File: config.mk
export PLATFORM = asap7
export DESIGN_NAME = lcd_char_ctrl
export DESIGN_NICKNAME = d
export VERILOG_FILES = /design/src/rtl/lcd_char_ctrl.sv
export SDC_FILE = /design/constraint.sdc
export NUM_CORES = 1
export LEC_CHECK = 0
export BUFFER_PORTS_ARGS = -buffer_cell BUFx3_ASAP7_75t_R
export CAP_MARGIN = 20
export CORE_MARGIN = 1
export CORE_UTILIZATION = 25
export CORNER = TC
export CTS_BUF_LIST = BUFx4_ASAP7_75t_R BUFx8_ASAP7_75t_R BUFx16f_ASAP7_75t_R
export DETAILED_ROUTE_END_ITERATION = 8
export PLACE_DENSITY = 0.45
export SYNTH_ARGS = -nofsm -noshare
export SYNTH_HDL_FRONTEND = slang
export SYNTH_SLANG_ARGS = --single-unit
File: constraint.sdc
# times in ps, capacitances in fF
create_clock -name clk -period 590 [get_ports clk]
set_input_delay 29.5 -clock clk [delete_from_list [all_inputs] [get_ports clk]]
set_output_delay 29.5 -clock clk [all_outputs]
set_load 5 [all_outputs]
File: src/rtl/lcd_char_ctrl.sv
// HD44780-class character LCD controller, 4-bit write-only interface.
// Holds a ROWS x COLS character buffer and refreshes it to the panel continuously.
module lcd_char_ctrl #(
  parameter int ROWS            = 2,
  parameter int COLS            = 16,
  parameter int NIB_CYCLES      = 8192,
  parameter int INIT_NIB_CYCLES = 524288,
  parameter int POR_CYCLES      = 1000000,
  parameter int AW              = $clog2(ROWS*COLS)
) (
  input  logic          clk,
  input  logic          rst_n,
  input  logic          wr_en,
  input  logic [AW-1:0] wr_addr,
  input  logic [7:0]    wr_data,
  input  logic          blank,
  output logic          ready,
  output logic          frame_done,
  output logic          lcd_rs,
  output logic          lcd_rw,
  output logic          lcd_e,
  output logic [3:0]    lcd_d
);

  // state    | meaning
  // POR_WAIT | power-on settle, all pins low
  // INIT     | twelve slow nibbles bringing the panel into 4-bit mode
  // REFRESH  | endless cursor-command + character stream, row by row

  localparam int DEPTH = ROWS * COLS;
  localparam int IW    = (DEPTH > 1) ? $clog2(DEPTH) : 1;
  localparam int RW    = (ROWS > 1) ? $clog2(ROWS) : 1;
  localparam int CLW   = (COLS > 1) ? $clog2(COLS) : 1;
  localparam int MAX_A = (POR_CYCLES > INIT_NIB_CYCLES) ? POR_CYCLES : INIT_NIB_CYCLES;
  localparam int MAXN  = (MAX_A > NIB_CYCLES) ? MAX_A : NIB_CYCLES;
  localparam int CW    = $clog2(MAXN + 1);

  localparam logic [CW-1:0]  POR_LAST   = CW'(POR_CYCLES - 1);
  localparam logic [CW-1:0]  INIT_LAST  = CW'(INIT_NIB_CYCLES - 1);
  localparam logic [CW-1:0]  INIT_E_ON  = CW'(INIT_NIB_CYCLES / 4);
  localparam logic [CW-1:0]  INIT_E_OFF = CW'((3 * INIT_NIB_CYCLES) / 4);
  localparam logic [CW-1:0]  NIB_LAST   = CW'(NIB_CYCLES - 1);
  localparam logic [CW-1:0]  NIB_E_ON   = CW'(NIB_CYCLES / 4);
  localparam logic [CW-1:0]  NIB_E_OFF  = CW'((3 * NIB_CYCLES) / 4);
  localparam logic [AW:0]    DEPTH_A    = (AW+1)'(DEPTH);
  localparam logic [RW-1:0]  ROW_LAST   = RW'(ROWS - 1);
  localparam logic [CLW-1:0] COL_LAST   = CLW'(COLS - 1);
  localparam logic [7:0]     COLS_B     = 8'(COLS);

  typedef enum logic [1:0] {POR_WAIT, INIT, REFRESH} state_t;

  state_t         state;
  logic [CW-1:0]  cnt;
  logic [3:0]     init_idx;
  logic [RW-1:0]  row;
  logic [CLW-1:0] col;
  logic           is_cmd;
  logic           lo;
  logic [7:0]     hold;
  logic [7:0]     char_mem [DEPTH];

  logic [CW-1:0]  slot_last;
  logic [CW-1:0]  e_on;
  logic [CW-1:0]  e_off;
  logic           e_win;
  logic [3:0]     init_nib;
  logic [7:0]     cmd_byte;
  logic [7:0]     char_byte;
  logic [IW-1:0]  rd_idx;
  logic [IW-1:0]  wr_idx;
  logic           wr_ok;
  logic           slot_end;

  assign lcd_rw    = 1'b0;
  assign wr_idx    = wr_addr[IW-1:0];
  assign wr_ok     = wr_en && ({1'b0, wr_addr} < DEPTH_A);
  assign rd_idx    = IW'(int'(row) * COLS + int'(col));
  assign char_byte = blank ? 8'h20 : char_mem[rd_idx];
  assign e_win     = (cnt >= e_on) && (cnt < e_off);
  assign slot_end  = (cnt == slot_last);

  always_comb begin
    if (state == INIT) begin
      slot_last = INIT_LAST;
      e_on      = INIT_E_ON;
      e_off     = INIT_E_OFF;
    end else begin
      slot_last = NIB_LAST;
      e_on      = NIB_E_ON;
      e_off     = NIB_E_OFF;
    end
  end

  // Rows 2 and 3 continue the DDRAM lines of rows 0 and 1 after COLS characters.
  always_comb begin
    cmd_byte = 8'h80;
    if (int'(row) == 1)      cmd_byte = 8'hC0;
    else if (int'(row) == 2) cmd_byte = 8'h80 | COLS_B;
    else if (int'(row) == 3) cmd_byte = 8'h80 | (8'h40 + COLS_B);
  end

  always_comb begin
    case (init_idx)
      4'd0, 4'd1, 4'd2: init_nib = 4'h3;
      4'd3, 4'd4:       init_nib = 4'h2;
      4'd5:             init_nib = 4'h8;
      4'd7:             init_nib = 4'hC;
      4'd9:             init_nib = 4'h1;
      4'd11:            init_nib = 4'h6;
      default:          init_nib = 4'h0;
    endcase
  end

  always_ff @(posedge clk) begin
    if (!rst_n) begin
      state      <= POR_WAIT;
      cnt        <= '0;
      init_idx   <= '0;
      row        <= '0;
      col        <= '0;
      is_cmd     <= 1'b1;
      lo         <= 1'b0;
      hold       <= 8'h20;
      ready      <= 1'b0;
      frame_done <= 1'b0;
      lcd_rs     <= 1'b0;
      lcd_e      <= 1'b0;
      lcd_d      <= 4'h0;
      for (int i = 0; i < DEPTH; i++) char_mem[i] <= 8'h20;
    end else begin
      frame_done <= 1'b0;
      if (wr_ok) char_mem[wr_idx] <= wr_data;

      case (state)
        POR_WAIT: begin
          if (cnt == POR_LAST) begin
            cnt   <= '0;
            state <= INIT;
          end else begin
            cnt <= cnt + 1'b1;
          end
        end

        INIT: begin
          lcd_rs <= 1'b0;
          lcd_e  <= e_win;
          if (cnt == '0) lcd_d <= init_nib;
          if (slot_end) begin
            cnt <= '0;
            if (init_idx == 4'd11) begin
              state    <= REFRESH;
              init_idx <= '0;
              row      <= '0;
              col      <= '0;
              is_cmd   <= 1'b1;
              lo       <= 1'b0;
            end else begin
              init_idx <= init_idx + 1'b1;
            end
          end else begin
            cnt <= cnt + 1'b1;
          end
        end

        REFRESH: begin
          ready <= 1'b1;
          lcd_e <= e_win;
          if (cnt == '0) begin
            if (is_cmd) begin
              lcd_rs <= 1'b0;
              lcd_d  <= lo ? cmd_byte[3:0] : cmd_byte[7:4];
            end else begin
              lcd_rs <= 1'b1;
              if (!lo) begin
                // Latch the whole byte so both nibbles come from the same value.
                hold  <= char_byte;
                lcd_d <= char_byte[7:4];
              end else begin
                lcd_d <= hold[3:0];
              end
            end
          end
          if (slot_end) begin
            cnt <= '0;
            lo  <= ~lo;
            if (lo) begin
              if (is_cmd) begin
                is_cmd <= 1'b0;
                col    <= '0;
              end else if (col == COL_LAST) begin
                is_cmd <= 1'b1;
                col    <= '0;
                if (row == ROW_LAST) begin
                  row        <= '0;
                  frame_done <= 1'b1;
                end else begin
                  row <= row + 1'b1;
                end
              end else begin
                col <= col + 1'b1;
              end
            end
          end else begin
            cnt <= cnt + 1'b1;
          end
        end

        default: begin
          state <= POR_WAIT;
          cnt   <= '0;
        end
      endcase
    end
  end

endmodule

## Yosys cells after proc, flatten, opt, wreduce, memory -nomap -nowiden

Memories as Yosys holds them, arrays and structs flattened. A register that Yosys moved wholly into a read port is not among the register bits.
Index checks and enable logic that the tools add are counted.

| word-level totals | value |
|---|---|
| memory bits (read-only) | 64 |
| word-level logic and storage cells | 114 |
| memories | 2 |
| bits in writable memories | 256 |
| output and inout port bits | 9 |
| register bits after elaboration | 45 |
| input bits | 17 |

| operators by class | value |
|---|---|
| equality and inequality tests | 15 |
| muxes and demuxes | 56 |
| order comparisons | 2 |
| bitwise gates (word level) | 6 |
| add/sub/neg operators | 5 |
| reduce and logical (&&, ||, !) cells | 15 |

Memories:

| name | depth | bits a word | rd ports | clocked after Yosys merged registers in | wr ports | RTL line | RTL |
|---|---|---|---|---|---|---|---|
| char_mem | 32 | 8 | 1 | 0 | 32 | 60 | `logic [7:0] char_mem [DEPTH];` |
| (no name shown) | 16 | 4 | 1 | 1 | 0 | 103 | `case (init_idx)` |

Operators with widths:

| kind | number |
|---|---|
| $mux W4 | 14 |
| $mux W20 | 2 |
| $pmux W20 S2 | 1 |
| $mux W19 | 2 |
| $mux W1 | 22 |
| $add A20 B1 Y20 const B | 1 |
| $eq A20 B19 Y1 | 1 |
| $eq A20 B20 Y1 const B | 1 |
| $ge A20 B20 Y1 | 1 |
| $logic_not A20 Y1 | 1 |
| $lt A20 B20 Y1 | 1 |
| $mux W18 | 1 |
| $mux W8 | 2 |
| $pmux W4 S2 | 2 |
| $ne A2 B2 Y1 const B | 7 |
| $reduce_and A4 Y1 | 3 |
| $add A4 B1 Y4 const B | 2 |
| $eq A4 B4 Y1 const B | 2 |
| $pmux W1 S2 | 4 |
| $reduce_or A8 Y1 | 1 |
| $mux W7 | 1 |
| $reduce_and A7 Y1 | 1 |
| $mux W2 | 3 |
| $not A1 Y1 | 6 |
| other kinds (15) | 17 |

## Longest topological paths before layout

Gate-level depths: netlist of the first run.

| depth | value |
|---|---|
| depth after elaboration | 7 |
| mapped depth | 9 |
| gate-level depth less buffers | 8 |

## Least setup slack after synthesis of the first run

OpenSTA, ideal clock, no wires.

| timing | value |
|---|---|
| path kind | flip-flop to flip-flop |
| start point | reg cnt[0] |
| end point | reg init_nib[2] (netlist name) |
| cell stages (with the launch flop) | 9 |
| period minus slack after synthesis | 384.9 ps |
| arrival time | 364.7 ps |
| path buffers | 1 |
| path slack | 205.1 ps |
| library setup time | 20.1 ps |
| required time | 569.9 ps |
| cells stage by stage | DFFHQNx1 OR5x1 OR5x2 AOI211x1 AND4x1 AO21x1 BUFx3 XNOR2x2 NOR2x1 |

| on the way | value |
|---|---|
| word-level cells in the longest chain between the ends | 4 |

RTL lines:

| item | RTL line | RTL |
|---|---|---|
| start: declaration | 53 | `logic [CW-1:0] cnt;` |
| start signal: assignment | 140 | `cnt <= cnt + 1'b1;` |
| start signal: assignment | 161 | `cnt <= cnt + 1'b1;` |
| start signal: assignment | 204 | `cnt <= cnt + 1'b1;` |
| $eq A20 B19 Y1 | 80 | `assign slot_end = (cnt == slot_last);` |
| $reduce_and A2 Y1 (no source line) | -- |  |
| $mux W4 (no source line) (2 in a row) | -- |  |

Every way passes these cells.
A chain may end at the register's enable or synchronous reset.

## Worst setup path in the final report of the first run

| timing | value |
|---|---|
| start point | reg col[0] |
| end point | reg lcd_d[1] |

| on the way | value |
|---|---|
| word-level cells in the longest chain between the ends | 7 |

RTL lines:

| item | RTL line | RTL |
|---|---|---|
| start: declaration | 56 | `logic [CLW-1:0] col;` |
| start signal: assignment | 200 | `col <= col + 1'b1;` |
| $add A5 B4 Y5 | 77 | `assign rd_idx = IW'(int'(row) * COLS + int'(col));` |
| $mem_v2 Z32 W8 | -- |  |
| $mux W8 | 78 | `assign char_byte = blank ? 8'h20 : char_mem[rd_idx];` |
| $mux W4 | 174 | `if (!lo) begin` |
| $mux W4 | 169 | `if (is_cmd) begin` |
| $mux W4 | 168 | `if (cnt == '0) begin` |
| $pmux W4 S2 | 134 | `case (state)` |
| end signal: assignment | 171 | `lcd_d <= lo ? cmd_byte[3:0] : cmd_byte[7:4];` |
| end signal: assignment | 177 | `lcd_d <= char_byte[7:4];` |
| end signal: assignment | 179 | `lcd_d <= hold[3:0];` |
| end: declaration | 22 | `output logic [3:0] lcd_d` |

Every way passes these cells. The select of a mux whose other input is x is not followed.

==> results of run 1 <==
-- per-layer routing --
layer | up-vias | share of wire [%] | track usage [%]
M1 | 6243 | - | -
M2 | 9083 | 46 | 17.59
M3 | 717 | 46 | 12.94
M4 | 58 | 7.0 | 1.519
M5 | 2 | 1.5 | 0.7713
M6 | 0 | 0 | 0
M7 | - | 0 | 0
-- metrics by stage --
step | setup slack (ps) | hold WS (ps) | instance area, µm² | std cells | utilization, %
global route | 131.1 | 2.398 | 230.2 | 2122 | 26.34
floorplan | 205.1 | 37.70 | 221.1 | 1913 | -
global placement | 184.2 | 67.51 | 222.3 | 2081 | 25.44
CTS | 170.4 | 0.4039 | 230.1 | 2120 | 26.33
finish | 142.7 | 6.893 | 230.2 | 2122 | 26.34
detailed placement | 178.7 | 67.17 | 222.3 | 2081 | 25.44
-- Yosys cell counts (2+ instances only) --
| cell type | count | area, µm² |
|---|---|---|
| AO221x1 | 3 | 0.4374 |
| INVx1 | 311 | 13.60 |
| DFFHQNx1 | 305 | 88.94 |
| NAND3x1 | 2 | 0.3208 |
| OA211x2 | 128 | 14.93 |
| AO33x2 | 3 | 0.4374 |
| OAI21x1 | 3 | 0.3499 |
| OA21x2 | 49 | 5.001 |
| OR4x1 | 9 | 0.9185 |
| OR3x1 | 75 | 6.561 |
| AO21x1 | 253 | 22.13 |
| NOR2x1 | 20 | 1.750 |
| NAND2x1 | 166 | 14.52 |
| AO32x1 | 5 | 0.5832 |
| AO22x1 | 3 | 0.3937 |
| XNOR2x2 | 3 | 0.4811 |
| AOI21x1 | 5 | 0.5832 |
| OR5x1 | 4 | 0.4666 |
| AOI211x1 | 5 | 0.8748 |
| AND3x1 | 323 | 28.26 |
| XOR2x2 | 4 | 0.6415 |
| BUFx2 | 138 | 10.06 |
| OR2x2 | 28 | 2.449 |
| AND2x2 | 42 | 3.674 |
| AND5x1 | 4 | 0.4666 |
| AND4x1 | 16 | 1.633 |
-- final cells by class --
type                            count  area, µm²
Fill cell                        3952      643.8
Multi-Input combinational cell   1156      108.3
Sequential cell                   305      88.98
Inverter                          312      13.69
Tap cell                          273      7.961
Clock buffer                       27      6.838
Timing Repair Buffer               42      3.966
Clock inverter                      6     0.4811
Tie cell                            1    0.04374
-- worst min-delay path, cell delays in order --
cell	delay (ps)
BUFx6f	28
AND3x1	31
AO21x1	17
-- path summary, 6_finish.rpt --
kind,startpoint,endpoint,slack (ps)
min,rst_n,char_mem[15][3],7
min reg2reg,hold[1],hold[1],68
max reg2reg,col[0],lcd_d[1],143
max,col[0],lcd_d[1],143
-- state kept, by name, summed over array words and instances (netlist names), 2 cells and up --
name	flops
cnt	20
lcd_d	4
char_mem	256
init_nib	4
hold	4
init_idx	4
state	2
col	4
-- kinds of logic (layout without fill, tap and decap cells) --
logic type / count (synthesis) / count (layout) / synth area share [%]
flops: 305 / 305 / 40.23
xor+xnor: 7 / 7 / 0.5078
buf+inv: 451 / 387 / 10.78
compound gates: 458 / 458 / 20.75
simple gates: 691 / 691 / 27.72
other cells: 1 / 1 / 0.01978
-- power groups by stage --
stage	Clock, mW	Combinational [mW]	Sequential, mW
6_report	0.470	0.0487	0.623
5_1_grt	0.495	0.0514	0.621
4_1_cts	0.478	0.0488	0.623
3_5_place_dp	0	0.0479	0.643
3_3_place_gp	0	0.0479	0.643
2_1_floorplan	0	0.0391	0.643
-- cell usage in the layout (no fill, tap or decap), drive strengths merged --
cell type | Yosys | routed
NOR2 | 20 | 20
OR4 | 9 | 9
OA33 | 1 | 1
AND5 | 4 | 4
AOI211 | 5 | 5
OA21 | 49 | 49
NAND2 | 166 | 166
OA211 | 128 | 128
OR3 | 75 | 75
AND4 | 16 | 16
OR2 | 28 | 28
AND2 | 43 | 43
XOR2 | 4 | 4
TIELO | 1 | 1
OAI21 | 3 | 3
INV | 312 | 318
AOI21 | 5 | 5
NAND3 | 2 | 2
OR5 | 5 | 5
AO33 | 3 | 3
XNOR2 | 3 | 3
DFFHQN | 305 | 305
AND3 | 323 | 323
AO21 | 253 | 253
AO22 | 3 | 3
AO221 | 3 | 3
AO32 | 5 | 5
BUF | 139 | 69
==> metrics, run 1 <==
WL per Instance=2.747 µm; GRT Resource Usage Total=around 6.8%; Yosys reg bits=305; RSZ-0062 raised after global routing=false; M2 WL=2668 µm; total number of vias=16.10k; post-CTS setup buffer count=0; relative slew slack=26.64%; Post-DRT Antenna Nets=0; max_cap viols=0; die height=between 30 and 40 µm; Hold Fails Final Rpt=0; Layout area overhead=4.141%; DR iter-0 viols=~390; min-delay worst type=primary input to flop; Max Clock Skew=15.25 ps; setup TNS=0 ps; leakage power=approximately 240 nW; WS Path Type=flop to flop; CP max stage delay=between 90 and 100 ps; final period utilization=75.82%; R2R depth=7; combinational fraction of design power=4.3%; Highest Clock Rate=2236 MHz; Hold Crit Depth=3; clock network fraction of design power=between 40% and 50%; Syn Inst Count=1913; DR WL M3=2664 µm; Mapped Area=221.1 µm²; Async S/R FF share, synth=0%; nets=1854; syn_area_per_cell=0.1156 µm²; Bufs and invs on worst path=1; Sw Ratio=23.02%; synth unique cells=32; slowest stage cell, crit path=DFFHQNx3; syn_nets=1930; M4 Wirelength=approximately 410 µm; initial core utilization=25.29%; Worst VDD drop=2078 µV; delay-heaviest family, CP=compound AO/OA/AOI/OAI gates; Clock Latency Late Sink=98 ps; WP depth=7; worst-path fanout max=79; Core ar.=874.1 µm²; Slew Viols, Final=0; CTS H-tree lvls=1; register area share after synthesis=40.23%; CP cell instances=BUFx10, OA211x2, OR3x1, AND3x1, OR5x1, AO33x2, OA21x2; Remaining DRCs=0; pin count of the biggest net entering global routing=117; final setup vio count=0; Final Power=1.141 mW; Vias per Instance=~7.6; First-pass DRT Iterations=4; HPWL Detailed=3618 µm; I/O Buffers=24; die area=around 0.0010 mm²; Critical Path AT=around 530 ps; antenna cells=0; crit start category=flop; Max clock buf depth=3; CTS tree=built; status=completed; fraction of layout cells with a size suffix above 1=18.33%; CTS clock-pin slew for the worst setup and hold paths=16 ps; min Tclk post-route=between 400 and 500 ps; first-pass GRT wire length=8515 µm; cts hold-fix bufs=6; Crit path required time=677 ps; Overflow after GRT=0; IO Count=26; Cell Pwr Density=roughly 5000 mW/mm²; part of the power in registers=54.6%; vias in the first global route=14.16k; post-CTS sizing=0; clock sink total=305; CP Capture Type=flop; internal power=0.8783 mW; Synth Warn #=1; die width=31.74 µm; number of buffers created by CTS=19; Row Count=109; final wirelength=between 5000 and 6000 µm; gp weighted congestion=0.5470; worst slew pin tran=234.8 ps; CTS root buf=BUFx8; Sw Pwr=0.2628 mW; ys flop type=DFFHQNx1
No activity file was read; power rests on OpenSTA's default activity.
==> inputs of run 2 (changes only) <==
Settings changed: PLACE_DENSITY 0.45 to 0.46.
Clock period 590 ps to 361 ps, I/O delays scaled along.
==> run 2 against run 1 <==
  * Maximum frequency up 24%
  * Critical endpoint is now hold[1]
  * Non-clock buffer count up 67
  * Count of clock-buffer cells in the layout down 3
  * Register-to-register slack worse by 140 ps
==> metrics, run 2 (synthesis results as in run 1) <==
status=completed; Highest Clock Rate=2777 MHz; Remaining DRCs=0; Hold Fails Final Rpt=0; pre-CTS setup slack=-10.51 ps; most frequent cells in the layout=321 x AND3x1, 310 x INVx1, 302 x DFFHQNx1, 252 x AO21x1, 165 x NAND2x1; fraction of layout cells with a size suffix above 1=21.49%; number of buffers created by CTS=19; Crit path required time=447 ps; worst slew pin tran=188.3 ps; final worst setup slack=0.8485 ps; DR iter-0 viols=426; Slew Viols, Final=0; largest reg by FF count=char_mem; IO Count=26; CTS tree=built; max_cap viols=0; die width=31.74 µm; setup TNS=0 ps; Cell Pwr Density=7752 mW/mm²; pin count of the biggest net entering global routing=94; vias in the first global route=14.26k; WS Path Type=flop to flop; Core ar.=874.1 µm²; CP Capture Type=flop; crit start category=flop; R2R Path Start=col[0]; Vias per Instance=roughly 7.7; die height=about 32 µm; Overflow after GRT=0; Final Power=1.849 mW; GRT Resource Usage Total=~6.9%; Sw Pwr=0.4379 mW; I/O Buffers=24; leakage power=259.0 nW; internal power=1.411 mW; RSZ-0062 raised after global routing=true; total number of vias=16.80k; nets=1921; Largest regs=char_mem (256), cnt (20); hold path start=rst_n; Post-DRT Antenna Nets=0; part of the power in registers=55.0%; CTS clock-pin slew for the worst setup and hold paths=17 ps; max reg flops=256; relative slew slack=41.17%; Critical path origin=col[0]; First-pass DRT Iterations=4; Max clock buf depth=3; Layout area overhead=7.867%; WL per Instance=2.790 µm; CTS H-tree lvls=1; initial core utilization=25.29%; commonest non-fill, non-tap cell in the layout=AND3x1; Max Clock Skew=9.320 ps; final wirelength=6110 µm; Clock Latency Late Sink=92 ps; die area=0.001007 mm²; min-delay worst type=primary input to flop; combinational fraction of design power=under 10%; final setup vio count=0; antenna cells=0; Worst VDD drop=around 3100 µV; final period utilization=99.76%; gp weighted congestion=between 0.5 and 0.6; clock network fraction of design power=40.4%; Sw Ratio=23.69%; min Tclk post-route=about 360 ps; Row Count=109; CTS root buf=BUFx8; Critical Path AT=between 400 and 500 ps; first-pass GRT wire length=8750 µm; clock sink total=305; worst-path fanout max=7; HPWL Detailed=~3800 µm
[run 2: changes by cell type in the layout (fill, tap and decap cells not counted), moves of 3 or more]
cell	before	now
INVx2	3	6
BUFx6f	3	12
BUFx16f	16	20
BUFx3	29	73
BUFx2	8	12
[run 2: through the flow]
| step | cell area [µm²] | hold slack [ps] | utilization (%) | cells |
|---|---|---|---|---|
| 5_1_grt | 238.5 | 2.735 | 27.28 | 2190 |
| 4_1_cts | 236.2 | 0.5101 | 27.02 | 2177 |
| 6_report | 238.5 | 3.785 | 27.28 | 2190 |
| 3_3_place_gp | 227.1 | 62.87 | 25.98 | 2125 |
| 3_5_place_dp | 227.1 | 62.80 | 25.98 | 2125 |
| 2_1_floorplan | 221.1 | 26.25 | - | 1913 |
[run 2: repair_timing]
| item | 4_1_cts | 5_1_grt |
|---|---|---|
| endpoints found under the hold margin | 195 | 0 |
| setup buffers | 4 | 9 |
| hold buffers | 12 | 0 |
| endpoints found under the setup margin | 8 | 8 |
| gates cloned | 2 | 4 |
| pin swaps | 4 | 12 |
| gates resized for setup | 1 | 10 |
[run 2: final timing paths]
check,endpoint,slack [ps],cells after the start
max,hold[1],0.8,11
min,state[0],4,4
max reg2reg,hold[1],0.8,11
min reg2reg,lcd_d[0],67,1
[run 2: final cells by class]
type	count	area [µm²]
Fill cell	3970	635.6
Multi-Input combinational cell	1156	108.4
Sequential cell	305	89.00
Inverter	312	13.69
Timing Repair Buffer	109	12.36
Tap cell	273	7.961
Clock buffer	24	6.240
Clock inverter	10	0.8019
Tie cell	1	0.04374
[run 2: power groups by stage]
stage / combinational (mW) / clock [mW] / sequential, mW
finish: 0.0853 / 0.747 / 1.02
floorplan: 0.0638 / 0 / 1.05
global placement: 0.0824 / 0 / 1.05
detailed placement: 0.0827 / 0 / 1.05
global route: 0.0899 / 0.785 / 1.01
CTS: 0.0856 / 0.757 / 1.02
[run 2: layer usage]
layer  wire, µm  global-route usage (%)  up-vias
M7            0                       0        -
M6            0                       0        0
M5           57                  0.5606        0
M4          437                   1.111       35
M3         2859                   13.73      829
M2         2755                   18.23     9553
M1            -                       -     6378
[run 2: worst max-delay path: stages (launching register included)]
cell	delay [ps]
DFFHQNx3	71
BUFx12f	26
BUFx12f	21
BUFx16f	21
BUFx3	23
NAND2x1	9
OA211x2	38
OR3x1	36
AND3x1	24
OA21x2	26
AO21x1	21
AO32x1	30
==> inputs of run 3 (changes only) <==
Settings changed: CORE_MARGIN 1 to 1.2.
==> run 3 against run 2 <==
  * First-iteration DRC count decreased by 1.6%
  * Critical path depth decreased by 4
  * Maximum frequency increased by 0.79%
  * Clock skew decreased by 0.63 ps
  * Count of clock-buffer cells in the layout increased by 6
  * Non-clock buffer count decreased by 16
  * Sequential share of layout area increased by 0.42 points
  * Sequential power about the same
  * Via count decreased by 2.4%
  * Largest cell class unchanged
  * Largest power group unchanged
==> metrics, run 3 (synthesis results as in run 1) <==
CP max stage delay=77 ps; final setup vio count=0; Clock Latency Late Sink=91 ps; vias in the first global route=14.21k; CTS clock-pin slew for the worst setup and hold paths=~17 ps; final period utilization=98.99%; die width=32.14 µm; Setup crit end=lcd_d[1]; pre-CTS setup slack=8.522 ps; largest reg by FF count=char_mem; IO Count=26; slowest stage cell, crit path=DFFHQNx3; worst-path fanout max=56; Max clock buf depth=3; Post-DRT Antenna Nets=0; Overflow after GRT=0; I/O Buffers=24; gp weighted congestion=about 0.55; Vias per Instance=~7.5; clock sink total=~300; number of buffers created by CTS=19; Hold Fails Final Rpt=0; Critical Path AT=443 ps; max reg flops=approximately 260; final worst setup slack=3.660 ps; WL per Instance=2.721 µm; worst reg-to-reg setup slack=4 ps; R2R Path Start=col[0]; CTS H-tree lvls=1; leakage power=250.3 nW; pin count of the biggest net entering global routing=132; Highest Clock Rate=2798 MHz; status=completed; Slew Viols, Final=0; Remaining DRCs=0; antenna cells=0; first-pass GRT wire length=8622 µm; Row Count=109; total number of vias=16.40k; Bufs and invs on worst path=1; max_cap viols=0; final wirelength=5912 µm; Layout area overhead=6.661%; Worst VDD drop=2806 µV; Critical path origin=col[0]; fraction of layout cells with a size suffix above 1=between 20% and 30%; worst slew pin tran=238.9 ps; WP depth=7; crit start category=flop; post-layout utilization of the core=27.03%; CP Capture Type=flop; R2R depth=7; DR iter-0 viols=419; Final Power=1.888 mW; Max Clock Skew=8.693 ps; min-delay worst type=primary input to flop; WS Path Type=flop to flop; worst r2r dst=lcd_d[1]; CTS root buf=BUFx8; First-pass DRT Iterations=4; Crit path required time=about 450 ps; CP cell instances=BUFx6f, OA211x2, OR3x1, AND3x1, OR5x1, AO33x2, OA21x2; CTS tree=built; die height=32.14 µm; setup TNS=0 ps; die area=0.001033 mm²; Cell Pwr Density=between 8000 and 9000 mW/mm²; delay-heaviest family, CP=compound AO/OA/AOI/OAI gates; fillers=3946; HPWL Detailed=3817 µm; nets=between 1.5k and 2k; Core ar.=approximately 870 µm²; relative slew slack=about a quarter; Largest regs=char_mem (256), cnt (20); most frequent cells in the layout=322 x AND3x1, 310 x INVx1, 303 x DFFHQNx1, 252 x AO21x1, 166 x NAND2x1; GRT Resource Usage Total=6.619%; commonest non-fill, non-tap cell in the layout=AND3x1; initial core utilization=between 20% and 30%; min Tclk post-route=about 360 ps
## run 3: cell count changes in the layout (fill, tap and decap cells not counted), moves of 3 or more
cell / delta
BUFx16f: -3
INVx2: -4
BUFx3: -10
BUFx6f: +4
## run 3: layer usage
metal  track usage, %  vias to the layer above  wire length [µm]
M1                  -                     6345                 -
M2              17.55                     9294              2745
M3              12.89                      717              2738
M4              1.038                       39               357
M5             0.6143                        0                70
M6                  0                        0                 0
M7                  0                        -                 0
## run 3: worst min path at each step
stage	endpoint	from	depth (start not counted)	slack, ps
2_1_floorplan	char_mem[0][7]	wr_data[7]	1	26
3_3_place_gp	hold[1]	hold[1]	2	67
3_5_place_dp	hold[1]	hold[1]	2	67
4_1_cts	state[1]	rst_n	4	1
5_1_grt	char_mem[6][5]	wr_data[5]	3	3
6_report	char_mem[6][5]	wr_data[5]	3	5
## run 3: layout make-up
| class | instances | area (µm²) | area share [%] |
|---|---|---|---|
| tie cells | 1 | 0.04374 | 0.01855 |
| repair buffers | 93 | 9.258 | 3.926 |
| clock buffers | 30 | 7.363 | 3.122 |
| well taps | 273 | 7.961 | 3.376 |
| inverters | 312 | 13.69 | 5.806 |
| multi-input cells | 1156 | 108.3 | 45.93 |
| clock inverters | 3 | 0.2041 | 0.08656 |
| flip-flops and latches | 305 | 88.98 | 37.73 |
## run 3: per-stage QoR
step / area (µm²) / hold WS, ps / cells
after floorplan: 221.1 / 26.25 / 1913
after detailed placement: 227.4 / 67.39 / 2129
after global placement: 227.4 / 66.98 / 2129
after CTS: 235.8 / 1.372 / 2173
after global routing: 235.8 / 2.536 / 2173
final: 235.8 / 4.605 / 2173
## run 3: power breakdown
part	switching (mW)	internal (mW)	total [mW]	leakage [nW]
registers	0.00372	1.01	1.02	66.7
clock network	0.363	0.424	0.787	11.4
logic	0.0588	0.0253	0.0842	172
total	0.426	1.46	1.89	250
## run 3: worst register-to-register path, stage by stage, from the launching register on
cell      delay (ps)
DFFHQNx3          77
BUFx6f            40
OA211x2           76
OR3x1             30
AND3x1            19
OR5x1             49
AO33x2            40
OA21x2            24
## run 3: timing repair
action                                  4_1_cts  5_1_grt
hold buffers                                 11        0
setup buffers                                 0        0
gates resized for setup                       0        2
endpoints found under the hold margin       189        0
endpoints found under the setup margin        0        2
